File: config.mk
export PLATFORM = asap7
export DESIGN_NAME = uart_tx_arbiter
export DESIGN_NICKNAME = d
export VERILOG_FILES = /design/src/rtl/uart_tx_arbiter.sv
export SDC_FILE = /design/constraint.sdc
export NUM_CORES = 1
export LEC_CHECK = 0
export BUFFER_PORTS_ARGS = -buffer_cell BUFx2_ASAP7_75t_R
export CAP_MARGIN = 20
export CORE_ASPECT_RATIO = 1.75
export CORE_MARGIN = 2
export CORE_UTILIZATION = 30
export CORNER = WC
export DETAILED_ROUTE_END_ITERATION = 8
export PLACE_DENSITY_LB_ADDON = 0.3
export SLEW_MARGIN = 20
export SYNTH_ARGS = -nofsm -noshare
export SYNTH_HDL_FRONTEND = slang
export SYNTH_SLANG_ARGS = --single-unit
File: constraint.sdc
# times in ps, capacitances in fF
create_clock -name clk -period 380 [get_ports clk]
set_input_delay 76 -clock clk [delete_from_list [all_inputs] [get_ports clk]]
set_output_delay 76 -clock clk [all_outputs]
set_load 10 [all_outputs]
File: src/rtl/uart_tx_arbiter.sv
// Round-robin sequencer sharing one uart_tx between NUM_REQ byte producers.
// Optional grant retention via req_lock_in when UART_TX_ARB_LOCK_EN is defined.
module uart_tx_arbiter #(
  parameter int NUM_REQ = 2
) (
  input  logic                       clk,
  input  logic                       rst_n,
  input  logic [NUM_REQ-1:0]         req_valid_in,
  input  logic [8*NUM_REQ-1:0]       req_byte_in,
  input  logic [NUM_REQ-1:0]         req_lock_in,
  output logic [NUM_REQ-1:0]         req_ready_out,
  output logic                       tx_start_out,
  output logic [7:0]                 tx_byte_out,
  input  logic                       tx_done_in,
  output logic [$clog2(NUM_REQ)-1:0] grant_id_out,
  output logic                       busy_out
);

  localparam int IW = $clog2(NUM_REQ);

  localparam logic [1:0] IDLE      = 2'd0;
  localparam logic [1:0] START     = 2'd1;
  localparam logic [1:0] WAIT_DONE = 2'd2;

  logic [1:0]    state;
  logic          win_found;
  logic [IW-1:0] win_id;
  logic          accept;

`ifndef UART_TX_ARB_LOCK_EN
  logic unused_lock;
  assign unused_lock = ^req_lock_in;
`endif

  // Descending scan so the nearest requester after the pointer wins.
  always_comb begin
    win_found = 1'b0;
    win_id    = grant_id_out;
    for (int k = NUM_REQ; k >= 1; k--) begin
      if (req_valid_in[(int'(grant_id_out) + k) % NUM_REQ]) begin
        win_found = 1'b1;
        win_id    = IW'((int'(grant_id_out) + k) % NUM_REQ);
      end
    end
`ifdef UART_TX_ARB_LOCK_EN
    if (req_lock_in[grant_id_out]) begin
      win_found = req_valid_in[grant_id_out];
      win_id    = grant_id_out;
    end
`endif
  end

  assign accept = rst_n && (state == IDLE) && win_found;

  always_comb begin
    req_ready_out = '0;
    if (accept) req_ready_out[win_id] = 1'b1;
  end

  assign tx_start_out = (state == START);
  assign busy_out     = (state != IDLE);

  always_ff @(posedge clk or negedge rst_n) begin
    if (!rst_n) begin
      state        <= IDLE;
      tx_byte_out  <= 8'h00;
      grant_id_out <= IW'(NUM_REQ - 1);
    end else begin
      unique case (state)
        IDLE: begin
          if (accept) begin
            tx_byte_out  <= req_byte_in[int'(win_id)*8 +: 8];
            grant_id_out <= win_id;
            state        <= START;
          end
        end
        START:     state <= WAIT_DONE;
        WAIT_DONE: if (tx_done_in) state <= IDLE;
        default:   state <= IDLE;
      endcase
    end
  end

endmodule

[Yosys cells after proc, flatten, opt, wreduce, memory -nomap -nowiden]
Cells that the tools add are included.
Operators by class
  reduce and logical (&&, ||, !) cells: 7
  add/sub/neg operators: 2
  equal/unequal tests: 4
  magnitude comparators: 4
  mux-type cells: 16
  bitwise operators: 2
  shift operators: 1
Operator list (number)
  $shiftx A16 B5 Y8: 1
  $mux W1: 11
  $lt A2 B3 Y1 const B: 2
  $mux W2: 3
  $pmux W2 S3: 1
  $ne A2 B2 Y1 const B: 2
  $reduce_and A2 Y1: 2
  $logic_and A1 B1 Y1: 3
  $add A1 B1 Y1 const B: 2
  $and A1 B1 Y1 const A: 2
  $eq A2 B1 Y1 const B: 1
  $eq A2 B2 Y1 const B: 1
  $logic_not A2 Y1: 1
  $lt A1 B2 Y1 const B: 1
  $reduce_bool A2 Y1: 1
  $demux W1 S1: 1
  $ge A1 B1 Y1 const B: 1
Word-level totals
  word-level logic and storage cells: 39
  input port bits: 23
  bits in registers: 11

[Longest topological paths before layout]
Gate-level depths: netlist (run 1).
  depth in word-level cells: 12
  mapped depth: 5

[Worst setup path before layout (run 1)]
Ideal clock, no wire load.
  kind: reg2out
  start: register state[0]
  end: output port req_ready_out[0]
  setup slack: -15.4 ps
  stages on the path, launching flop included: 6
  arrival: 319.4 ps
  path buffers: 1
  cell sequence: DFFASRHQNx1 OA211x2 BUFx6f NAND2x2 INVx3 OA21x2
On the way
  cells in the longest elaborated chain, start to end: 4
Ends and longest elaborated chain
  from (decl): line 25  | logic [1:0] state;
  from (signal assigned): line 65  | state <= IDLE;
  from (signal assigned): line 74  | state <= START;
  from (signal assigned): line 77  | START: state <= WAIT_DONE;
  $logic_not A2 Y1: line 53  | assign accept = rst_n && (state == IDLE) && win_found;
  $logic_and A1 B1 Y1 (2 in series): line 53
  $mux W2: line 57  | if (accept) req_ready_out[win_id] = 1'b1;
  to (decl): line 11  | output logic [NUM_REQ-1:0] req_ready_out,
Every way passes these cells.

[Worst setup path in the final report (run 1)]
Same ends and word-level chain as after synthesis.

==> run summary, run 1 <==
HP Class -> primary input to async pin
Synth cell count leaders -> DFFASRHQNx1 (11), INVx1 (11), OA21x2 (9)
Routability Congestion -> 0.494
Worst EP required -> 304 ps
Clock slew at reported path FFs -> 33 ps
Initial core utilization -> 31.3%
Leakage power -> 0.155 uW
Slew headroom -> 72.9%
Final worst-path setup slack -> -24.1 ps
Clk root buf -> BUFx2
Startpoint Class -> register
Die X -> 8.44 um
Clock Tree Buf Depth -> 2
Tmin final -> 404 ps
Critical Path AT -> 328 ps
GR Util All Layers -> 3.14%
Hold_buf cts -> 0
Routed wire length -> 235 um
Status -> finished, violations left
Unique masters post-synth -> 19
Clock power share -> 11.0%
Pwr Total -> 215 uW
GR Overflow Total -> 0
Critical Path End Type -> output port
Vias in the first global route -> 921
Vias per Instance -> 4.37
Share of cells above drive strength 1 -> 59.5%
Worst vdd ir -> 0.00365 V
PD cells -> 13,200 nW/um^2
Worst R2R Path Depth -> 6
Antenna Cells -> 0
Largest cells by area after synthesis -> DFFASRHQNx1 (40%), OA31x2 (17%), OA21x2 (8.9%), AND3x1 (6.8%), AO21x1 (6.8%)
Sequential area share after synthesis -> 40.3%
H-tree Lvls -> 1
Multi-input gate area -> 5.34 um^2
CTS tree -> done
WS Path Type -> register to output port
Hold Violations, Final -> 0
CTS buffer count -> 3
Die Y -> 11.8 um
FF+latch area -> 4.17 um^2
Syn avg cell area -> 0.144 um^2
Psw -> 101 uW
Share of the synthesized area in the top cell type -> 40.3%
Max-cap violations -> 0
Gate power share -> 66.1%
Ys Warns -> 1
Top FF cell, synth -> DFFASRHQNx1
Worst slew pin tran -> 86.8 ps
Gate Count Post-Synth -> 72
Vias -> 817
Final instance area -> 16.3 um^2
TritonRoute pass-1 iters -> 2
M4 wire len -> 25 um
Flops & latches, synth -> 11
Layout area overhead -> 57.3%
Later-pin clock latency in the skew report -> 59 ps
Critical Path Fanout Max -> 3
Pin count of the biggest net entering global routing -> 17
Unrepaired setup endpoints after global routing -> true
Cell Int Power -> 114 uW
Fin nets -> 155
Dpl ws -> 24.3 ps
Synth Cell Area -> 10.3 um^2
Final setup viols -> 2
I/O Pins -> 36
First-pass GRT wire length -> 398 um
Flop2flop setup slack -> 43 ps
Full die area -> 99.3 um^2
Asr flop ratio synth -> 100%
IO buf count -> 33
Total core area -> 33.1 um^2
Drt wl/cell -> 1.26 um
Dpl cell area -> 15.4 um^2
Post-route clock period utilization -> 106%
Yosys top cell by area -> DFFASRHQNx1
FP Rows -> 28
Switching Fraction -> 47.1%
Post-DRT Antenna Nets -> 0
Failing checks -> setup timing
Clock Skew -> 4.42 ps
Iter 0 DRT Violations -> 6
Final Max Tran Viols -> 0
Detailed placement HPWL -> 218 um
Achievable frequency -> 2470 MHz
M3 Wirelength -> 116 um
Remaining DRCs -> 0
Wl on M2 -> 69 um
Share of power burned in registers -> 22.9%
CTS Sinks -> 11
Number of fill cells -> 209
==> state kept, by name, indices dropped and copies added, names as in the netlist <==
name	count
grant_id_out	1
tx_byte_out	8
state	2
==> layout make-up <==
cell class                 count  share of cell area, %
clock buffer                   4                   2.60
inverter                      13                   3.77
multi-input combinational     45                   32.8
sequential                    11                   25.7
tap                           56                   10.0
tie                           11                   2.96
timing repair buffer          47                   22.2
==> cell usage in the layout, fill, tap and decap left out, types with 2 or more instances in the layout <==
cell type / netlist / routed
OA31x2: 8 / 8
TIEHIx1: 1 / 11
AND2x2: 3 / 3
AO21x1: 8 / 8
BUFx2: 0 / 46
NAND2x2: 1 / 2
DFFASRHQNx1: 11 / 11
AND3x1: 8 / 8
BUFx3: 1 / 2
INVx1: 11 / 11
NAND2x1: 3 / 2
BUFx6f: 1 / 2
OA21x2: 9 / 9
==> cell families (layout without fill, tap and decap cells) <==
logic type	Yosys count	in the layout	share of synthesized area [%]
flip-flops	11	11	40.3
AO/OA/AOI/OAI	28	28	35.8
other	1	11	0.423
buffers and inverters	15	64	8.18
AND/OR/NAND/NOR	17	17	15.2
==> stage by stage <==
| stage | instances | hold WS (ps) | TNS [ps] | utilization (%) |
|---|---|---|---|---|
| after global routing | 187 | 5.06 | -58.6 | 49.2 |
| final | 187 | 8.37 | -32.0 | 49.2 |
| after CTS | 187 | 8.50 | -37.9 | 49.1 |
| after global placement | 180 | 75.6 | 0 | 46.7 |
| after detailed placement | 180 | 76.6 | 0 | 46.7 |
| after floorplan | 82 | 33.2 | -15.4 | - |
==> repair_timing <==
action,4_1_cts,5_1_grt
endpoints found under the setup margin,2,4
pin swaps,2,1
setup buffers,3,0
gates resized for setup,6,2
==> power groups by stage <==
stage,Clock (uW),Combinational (uW),Sequential (uW)
after CTS,24.0,144,49.4
after global placement,0,138,49.9
after floorplan,0,111,50.5
after global routing,25.4,149,50.0
final,23.7,142,49.2
after detailed placement,0,139,50.1
==> worst paths after layout <==
path                                         end          from
max in group asynchronous         tx_byte_out[7]         rst_n
min in group clk                        state[1]    tx_done_in
worst min-delay path                    state[0]         rst_n
worst max-delay path            req_ready_out[0]      state[0]
worst max register to register    tx_byte_out[6]  grant_id_out
worst min register to register          state[1]      state[0]
==> routing by layer <==
layer	part of all wire, %	GRT usage, %
M7	0	0
M6	0	0
M5	10	2.34
M4	11	1.78
M3	49	6.33
M2	29	4.95
==> worst max-delay path: stages, from the launching register on <==
cell         delay [ps]
DFFASRHQNx1          94
OA211x2              74
NAND2x2              25
INVx3                13
OA21x2               27
BUFx6f               35
Power figures use the tool's default switching activity.
==> inputs of run 2 (changes only) <==
Settings changed: SETUP_SLACK_MARGIN set to 10.0.
==> run summary, run 2 (synthesized netlist as in run 1, its figures left out) <==
Top Registers -> tx_byte_out x8, state x2, grant_id_out x1 (unchanged)
Routed wire length -> 237 um (was 235 um)
Worst slew pin tran -> 88.5 ps (was 86.8 ps)
CTS buffer count -> 3 (unchanged)
Layout area overhead -> 59.4% (was 57.3%)
Full die area -> 99.3 um^2 (unchanged)
Post-DRT Antenna Nets -> 0 (unchanged)
Critical Path AT -> 328 ps (about the same)
Die X -> 8.44 um (unchanged)
Antenna Cells -> 0 (unchanged)
Total core area -> 33.1 um^2 (unchanged)
Worst R2R Path Depth -> 6 (unchanged)
Commonest non-fill, non-tap cell in the layout -> BUFx2 (unchanged)
Dpl ws -> 24.3 ps (unchanged)
Vias in the first global route -> 921 (unchanged)
Worst EP required -> 304 ps (about the same)
Worst vdd ir -> 0.00365 V (about the same)
Gate power share -> 66.5% (was 66.1%)
Failing checks -> setup timing (unchanged)
Clock slew at reported path FFs -> 33 ps (about the same)
Hold Violations, Final -> 0 (unchanged)
Fin nets -> 156 (was 155)
Largest Register -> tx_byte_out (unchanged)
TritonRoute pass-1 iters -> 1 (was 2)
Startpoint Class -> register (unchanged)
I/O Pins -> 36 (unchanged)
Max-cap violations -> 0 (unchanged)
Placed Cells -> 180 (unchanged)
FP Rows -> 28 (unchanged)
R2R Path Start -> grant_id_out (unchanged)
Leakage power -> 0.161 uW (was 0.155 uW)
Most frequent cells in the layout -> BUFx2 (45), INVx1 (11), DFFASRHQNx1 (11), TIEHIx1 (11), OA21x2 (9) (was BUFx2 (46), INVx1 (11), DFFASRHQNx1 (11), TIEHIx1 (11), OA21x2 (9))
PD cells -> 13,200 nW/um^2 (about the same)
Vias per Instance -> 4.53 (was 4.37)
WS Path Type -> register to output port (unchanged)
Routability Congestion -> 0.494 (unchanged)
Clock power share -> 10.9% (was 11.0%)
Layout Cells excl Fill -> 188 (was 187)
Vias -> 851 (was 817)
HP Class -> primary input to async pin (unchanged)
Later-pin clock latency in the skew report -> 59 ps (about the same)
Critical Path End Type -> output port (unchanged)
Achievable frequency -> 2480 MHz (was 2470 MHz)
Final worst-path setup slack -> -23.8 ps (was -24.1 ps)
CTS Sinks -> 11 (unchanged)
Slew headroom -> 72.3% (was 72.9%)
Share of cells above drive strength 1 -> 59.8% (was 59.5%)
R2R Path End -> tx_byte_out[6] (unchanged)
Tmin final -> 404 ps (about the same)
Largest delay share family, worst path -> compound AO/OA/AOI/OAI gates (unchanged)
CTS tree -> done (unchanged)
H-tree Lvls -> 1 (unchanged)
Slowest-stage cell, CP -> DFFASRHQNx1 (unchanged)
Status -> finished, violations left (unchanged)
IO buf count -> 33 (unchanged)
Share of power burned in registers -> 22.6% (was 22.9%)
Clk root buf -> BUFx2 (unchanged)
Switching Fraction -> 46.8% (was 47.1%)
Max reg flops -> 8 (unchanged)
Psw -> 102 uW (was 101 uW)
Final core utilization -> 49.8% (was 49.2%)
Final Max Tran Viols -> 0 (unchanged)
Clock Tree Buf Depth -> 2 (unchanged)
Initial core utilization -> 31.3% (unchanged)
GR Util All Layers -> 3.14% (unchanged)
Slowest stage delay, CP -> 94 ps (about the same)
Remaining DRCs -> 0 (unchanged)
Die Y -> 11.8 um (unchanged)
Crit-path cells -> OA211x2, NAND2x2, INVx3, OA21x2, BUFx6f (unchanged)
Clock Skew -> 4.25 ps (was 4.42 ps)
Detailed placement HPWL -> 218 um (unchanged)
Critical path buffers and inverters -> 2 (unchanged)
Dpl cell area -> 15.4 um^2 (unchanged)
Unrepaired setup endpoints after global routing -> true (unchanged)
First-pass GRT wire length -> 398 um (unchanged)
Post-route clock period utilization -> 106% (about the same)
Final setup viols -> 2 (unchanged)
Pin count of the biggest net entering global routing -> 17 (unchanged)
GR Overflow Total -> 0 (unchanged)
Hold_buf cts -> 0 (unchanged)
Final instance area -> 16.5 um^2 (was 16.3 um^2)
Cell Int Power -> 116 uW (was 114 uW)
Critical Path Fanout Max -> 3 (unchanged)
Drt wl/cell -> 1.26 um (about the same)
Flop2flop setup slack -> 43 ps (about the same)
Stages on worst setup path -> 5 (unchanged)
Iter 0 DRT Violations -> 0 (was 6)
[run 2: changes by cell type in the layout (fill, tap and decap cells not counted)]
cell	before	now
BUFx3	2	1
BUFx6f	2	3
BUFx2	46	45
BUFx4f	0	2
[run 2: routing by layer]
layer | global-route usage [%] | wire, um
M2 | 4.95 | 71
M3 | 6.33 | 117
M4 | 1.78 | 24
M5 | 2.34 | 23
M6 | 0 | 0
M7 | 0 | 0
[run 2: through the flow]
stage | setup TNS [ps] | hold WS, ps | power (uW)
after detailed placement | 0 | 76.6 | 190
after global placement | 0 | 75.6 | 188
after CTS | -37.9 | 8.50 | 218
after floorplan | -15.4 | 33.2 | 161
final | -32.3 | 8.32 | 218
after global routing | -70.1 | 5.06 | 227
[run 2: area by class of cell]
type,count,area [um^2]
fillers,207,16.6
multi-input cells,45,5.34
flip-flops and latches,11,4.17
well taps,56,1.63
inverters,13,0.612
tie cells,11,0.481
clock buffers,4,0.423
repair buffers,48,3.82
[run 2: power by group through the flow]
stage,clock network [uW],logic (uW),registers (uW)
6_report,23.8,145,49.2
2_1_floorplan,0,111,50.5
4_1_cts,24.0,144,49.4
3_3_place_gp,0,138,49.9
3_5_place_dp,0,139,50.1
5_1_grt,25.4,151,50.0
[run 2: worst max-delay path by stage]
stage	start	endpoint
after floorplan	state[0]	req_ready_out[0]
after global placement	req_valid_in[1]	req_ready_out[0]
after detailed placement	req_valid_in[0]	req_ready_out[0]
after CTS	state[1]	req_ready_out[0]
after global routing	state[1]	req_ready_out[0]
final	state[0]	req_ready_out[0]
[run 2: repair_timing]
action                     4_1_cts  5_1_grt
setup endpoints to repair        3        4
resized for setup                8        6
setup buffers                    3        1
pin swaps                        2        1
==> inputs of run 3 (changes only) <==
Settings changed: CTS_BUF_LIST set to BUFx4_ASAP7_75t_R BUFx8_ASAP7_75t_R, PLACE_DENSITY set to 0.68, PLACE_DENSITY_LB_ADDON 0.3 to not set.
==> run summary, run 3 (synthesized netlist as in run 1, its figures left out) <==
Achievable frequency -> 2430 MHz (was 2480 MHz)
Largest Register -> tx_byte_out (unchanged)
Critical Path Fanout Max -> 3 (unchanged)
Drt wl/cell -> 1.31 um (was 1.26 um)
HP Class -> primary input to async pin (unchanged)
Later-pin clock latency in the skew report -> 68 ps (was 59 ps)
Slowest-stage cell, CP -> DFFASRHQNx1 (unchanged)
Flop2flop setup slack -> 44 ps (was 43 ps)
M4 wire len -> 19 um (was 24 um)
Vias -> 866 (was 851)
Total core area -> 33.1 um^2 (unchanged)
Detailed placement HPWL -> 227 um (was 218 um)
Final Max Tran Viols -> 0 (unchanged)
Final core utilization -> 49.5% (was 49.8%)
I/O Pins -> 36 (unchanged)
Psw -> 102 uW (about the same)
CTS tree -> done (unchanged)
Routability Congestion -> 0.498 (was 0.494)
Share of power burned in registers -> 22.7% (was 22.6%)
Clock power share -> 10.6% (was 10.9%)
Initial core utilization -> 31.3% (unchanged)
Vias in the first global route -> 892 (was 921)
Layout Cells excl Fill -> 187 (was 188)
PD cells -> 13,300 nW/um^2 (was 13,200 nW/um^2)
Post-DRT Antenna Nets -> 0 (unchanged)
H-tree Lvls -> 1 (unchanged)
R2R Path Start -> grant_id_out (unchanged)
Status -> finished, violations left (unchanged)
Max-cap violations -> 0 (unchanged)
FF+latch area -> 4.17 um^2 (unchanged)
FP Rows -> 28 (unchanged)
Worst EP required -> 304 ps (about the same)
Post-route clock period utilization -> 108% (was 106%)
Clock Skew -> 2.69 ps (was 4.25 ps)
Iter 0 DRT Violations -> 18 (was 0)
CTS Sinks -> 11 (unchanged)
Slew headroom -> 72.8% (was 72.3%)
Switching Fraction -> 47.0% (was 46.8%)
Number of fill cells -> 190 (was 207)
Commonest non-fill, non-tap cell in the layout -> BUFx2 (unchanged)
IO buf count -> 33 (unchanged)
GR Overflow Total -> 0 (unchanged)
Failing checks -> setup timing (unchanged)
Max reg flops -> 8 (unchanged)
Cell Int Power -> 115 uW (was 116 uW)
Share of cells above drive strength 1 -> 59.5% (was 59.8%)
Critical Path End Type -> output port (unchanged)
Leakage power -> 0.159 uW (was 0.161 uW)
Critical Path AT -> 335 ps (was 328 ps)
Multi-input gate area -> 5.34 um^2 (unchanged)
Crit-path cells -> OA211x2, NAND2x2, INVx3, OA21x2, BUFx6f (unchanged)
Remaining DRCs -> 0 (unchanged)
Clock Tree Buf Depth -> 2 (unchanged)
Final worst-path setup slack -> -31.5 ps (was -23.8 ps)
Layout area overhead -> 58.3% (was 59.4%)
Unrepaired setup endpoints after global routing -> true (unchanged)
First-pass GRT wire length -> 410 um (was 398 um)
M3 Wirelength -> 130 um (was 117 um)
Fin nets -> 155 (was 156)
Die Y -> 11.8 um (unchanged)
GR Util All Layers -> 3.27% (was 3.14%)
CTS buffer count -> 3 (unchanged)
Slowest stage delay, CP -> 93 ps (was 94 ps)
Final setup viols -> 2 (unchanged)
Clk root buf -> BUFx4 (was BUFx2)
Antenna Cells -> 0 (unchanged)
Routed wire length -> 245 um (was 237 um)
WS Path Type -> register to output port (unchanged)
Wl on M2 -> 73 um (was 71 um)
R2R Path End -> tx_byte_out[6] (unchanged)
Vias per Instance -> 4.63 (was 4.53)
Pin count of the biggest net entering global routing -> 17 (unchanged)
Full die area -> 99.3 um^2 (unchanged)
Startpoint Class -> register (unchanged)
Worst slew pin tran -> 87.0 ps (was 88.5 ps)
Top Registers -> tx_byte_out x8, state x2, grant_id_out x1 (unchanged)
TritonRoute pass-1 iters -> 4 (was 1)
Die X -> 8.44 um (unchanged)
Worst R2R Path Depth -> 6 (unchanged)
Hold Violations, Final -> 0 (unchanged)
Clock slew at reported path FFs -> 23 ps (was 33 ps)
Gate power share -> 66.6% (was 66.5%)
Tmin final -> 411 ps (was 404 ps)
Placed Cells -> 180 (unchanged)
Most frequent cells in the layout -> BUFx2 (43), INVx1 (11), DFFASRHQNx1 (11), TIEHIx1 (11), OA21x2 (9) (was BUFx2 (45), INVx1 (11), DFFASRHQNx1 (11), TIEHIx1 (11), OA21x2 (9))
Worst vdd ir -> 0.00423 V (was 0.00365 V)
-- run 3: changes by cell type in the layout (fill, tap and decap cells not counted) --
cell	delta
BUFx4f	-2
BUFx4	+4
BUFx3	-1
BUFx6f	+1
BUFx10	-1
BUFx2	-2
-- run 3: layer usage --
| metal | vias to the layer above | share of wire (%) | global-route usage [%] |
|---|---|---|---|
| M7 | - | 0 | 0 |
| M6 | 0 | 0 | 0 |
| M5 | 0 | 9.0 | 2.51 |
| M4 | 24 | 7.8 | 1.23 |
| M3 | 41 | 53 | 7.01 |
| M2 | 447 | 30 | 5.14 |
| M1 | 354 | - | - |
-- run 3: repair_timing --
action	in CTS	in global routing
hold buffers	0	0
setup buffers	3	0
gates resized for setup	12	0
pin swaps	3	1
endpoints found under the setup margin	3	4
-- run 3: worst max-delay path, delay by kind of cell (launching register included) --
kind / cells / cell delay (ps)
DFF: 1 / 93
and+or+nand+nor: 1 / 26
buffers and inverters: 2 / 48
AOI/OAI and AO/OA: 2 / 99
-- run 3: worst max-delay path by stage --
| stage | from | depth (start not counted) | endpoint | slack (ps) |
|---|---|---|---|---|
| finish | state[1] | 5 | req_ready_out[0] | -31 |
| CTS | state[1] | 5 | req_ready_out[0] | -35 |
| floorplan | state[0] | 5 | req_ready_out[0] | -15 |
| detailed placement | req_valid_in[0] | 6 | req_ready_out[0] | 24 |
| global placement | req_valid_in[1] | 6 | req_ready_out[0] | 26 |
| global route | state[0] | 5 | req_ready_out[0] | -44 |
-- run 3: per-stage QoR --
stage          setup TNS (ps)  hold WS [ps]  power [uW]  area (um^2)  worst slack [ps]
2_1_floorplan           -15.4          33.2         161         10.8             -15.4
3_3_place_gp                0          75.0         188         15.4              26.5
3_5_place_dp                0          75.0         190         15.4              24.0
4_1_cts                 -52.1          1.80         219         16.4             -34.6
5_1_grt                 -80.3          1.36         225         16.4             -44.2
6_report                -48.3          2.12         217         16.4             -31.5
-- run 3: power by group through the flow --
stage / sequential [uW] / combinational [uW] / clock, uW
CTS: 49.4 / 146 / 23.3
finish: 49.3 / 144 / 23.0
global route: 50.1 / 151 / 24.3
detailed placement: 50.0 / 140 / 0
global placement: 49.9 / 138 / 0
floorplan: 50.5 / 111 / 0
-- run 3: cell type report --
class                           instances  area share [%]
Clock buffer                            4            2.50
Multi-Input combinational cell         45            32.6
Tap cell                               56            9.98
Inverter                               13            3.74
Timing Repair Buffer                   47            22.7
Tie cell                               11            2.94
Sequential cell                        11            25.5
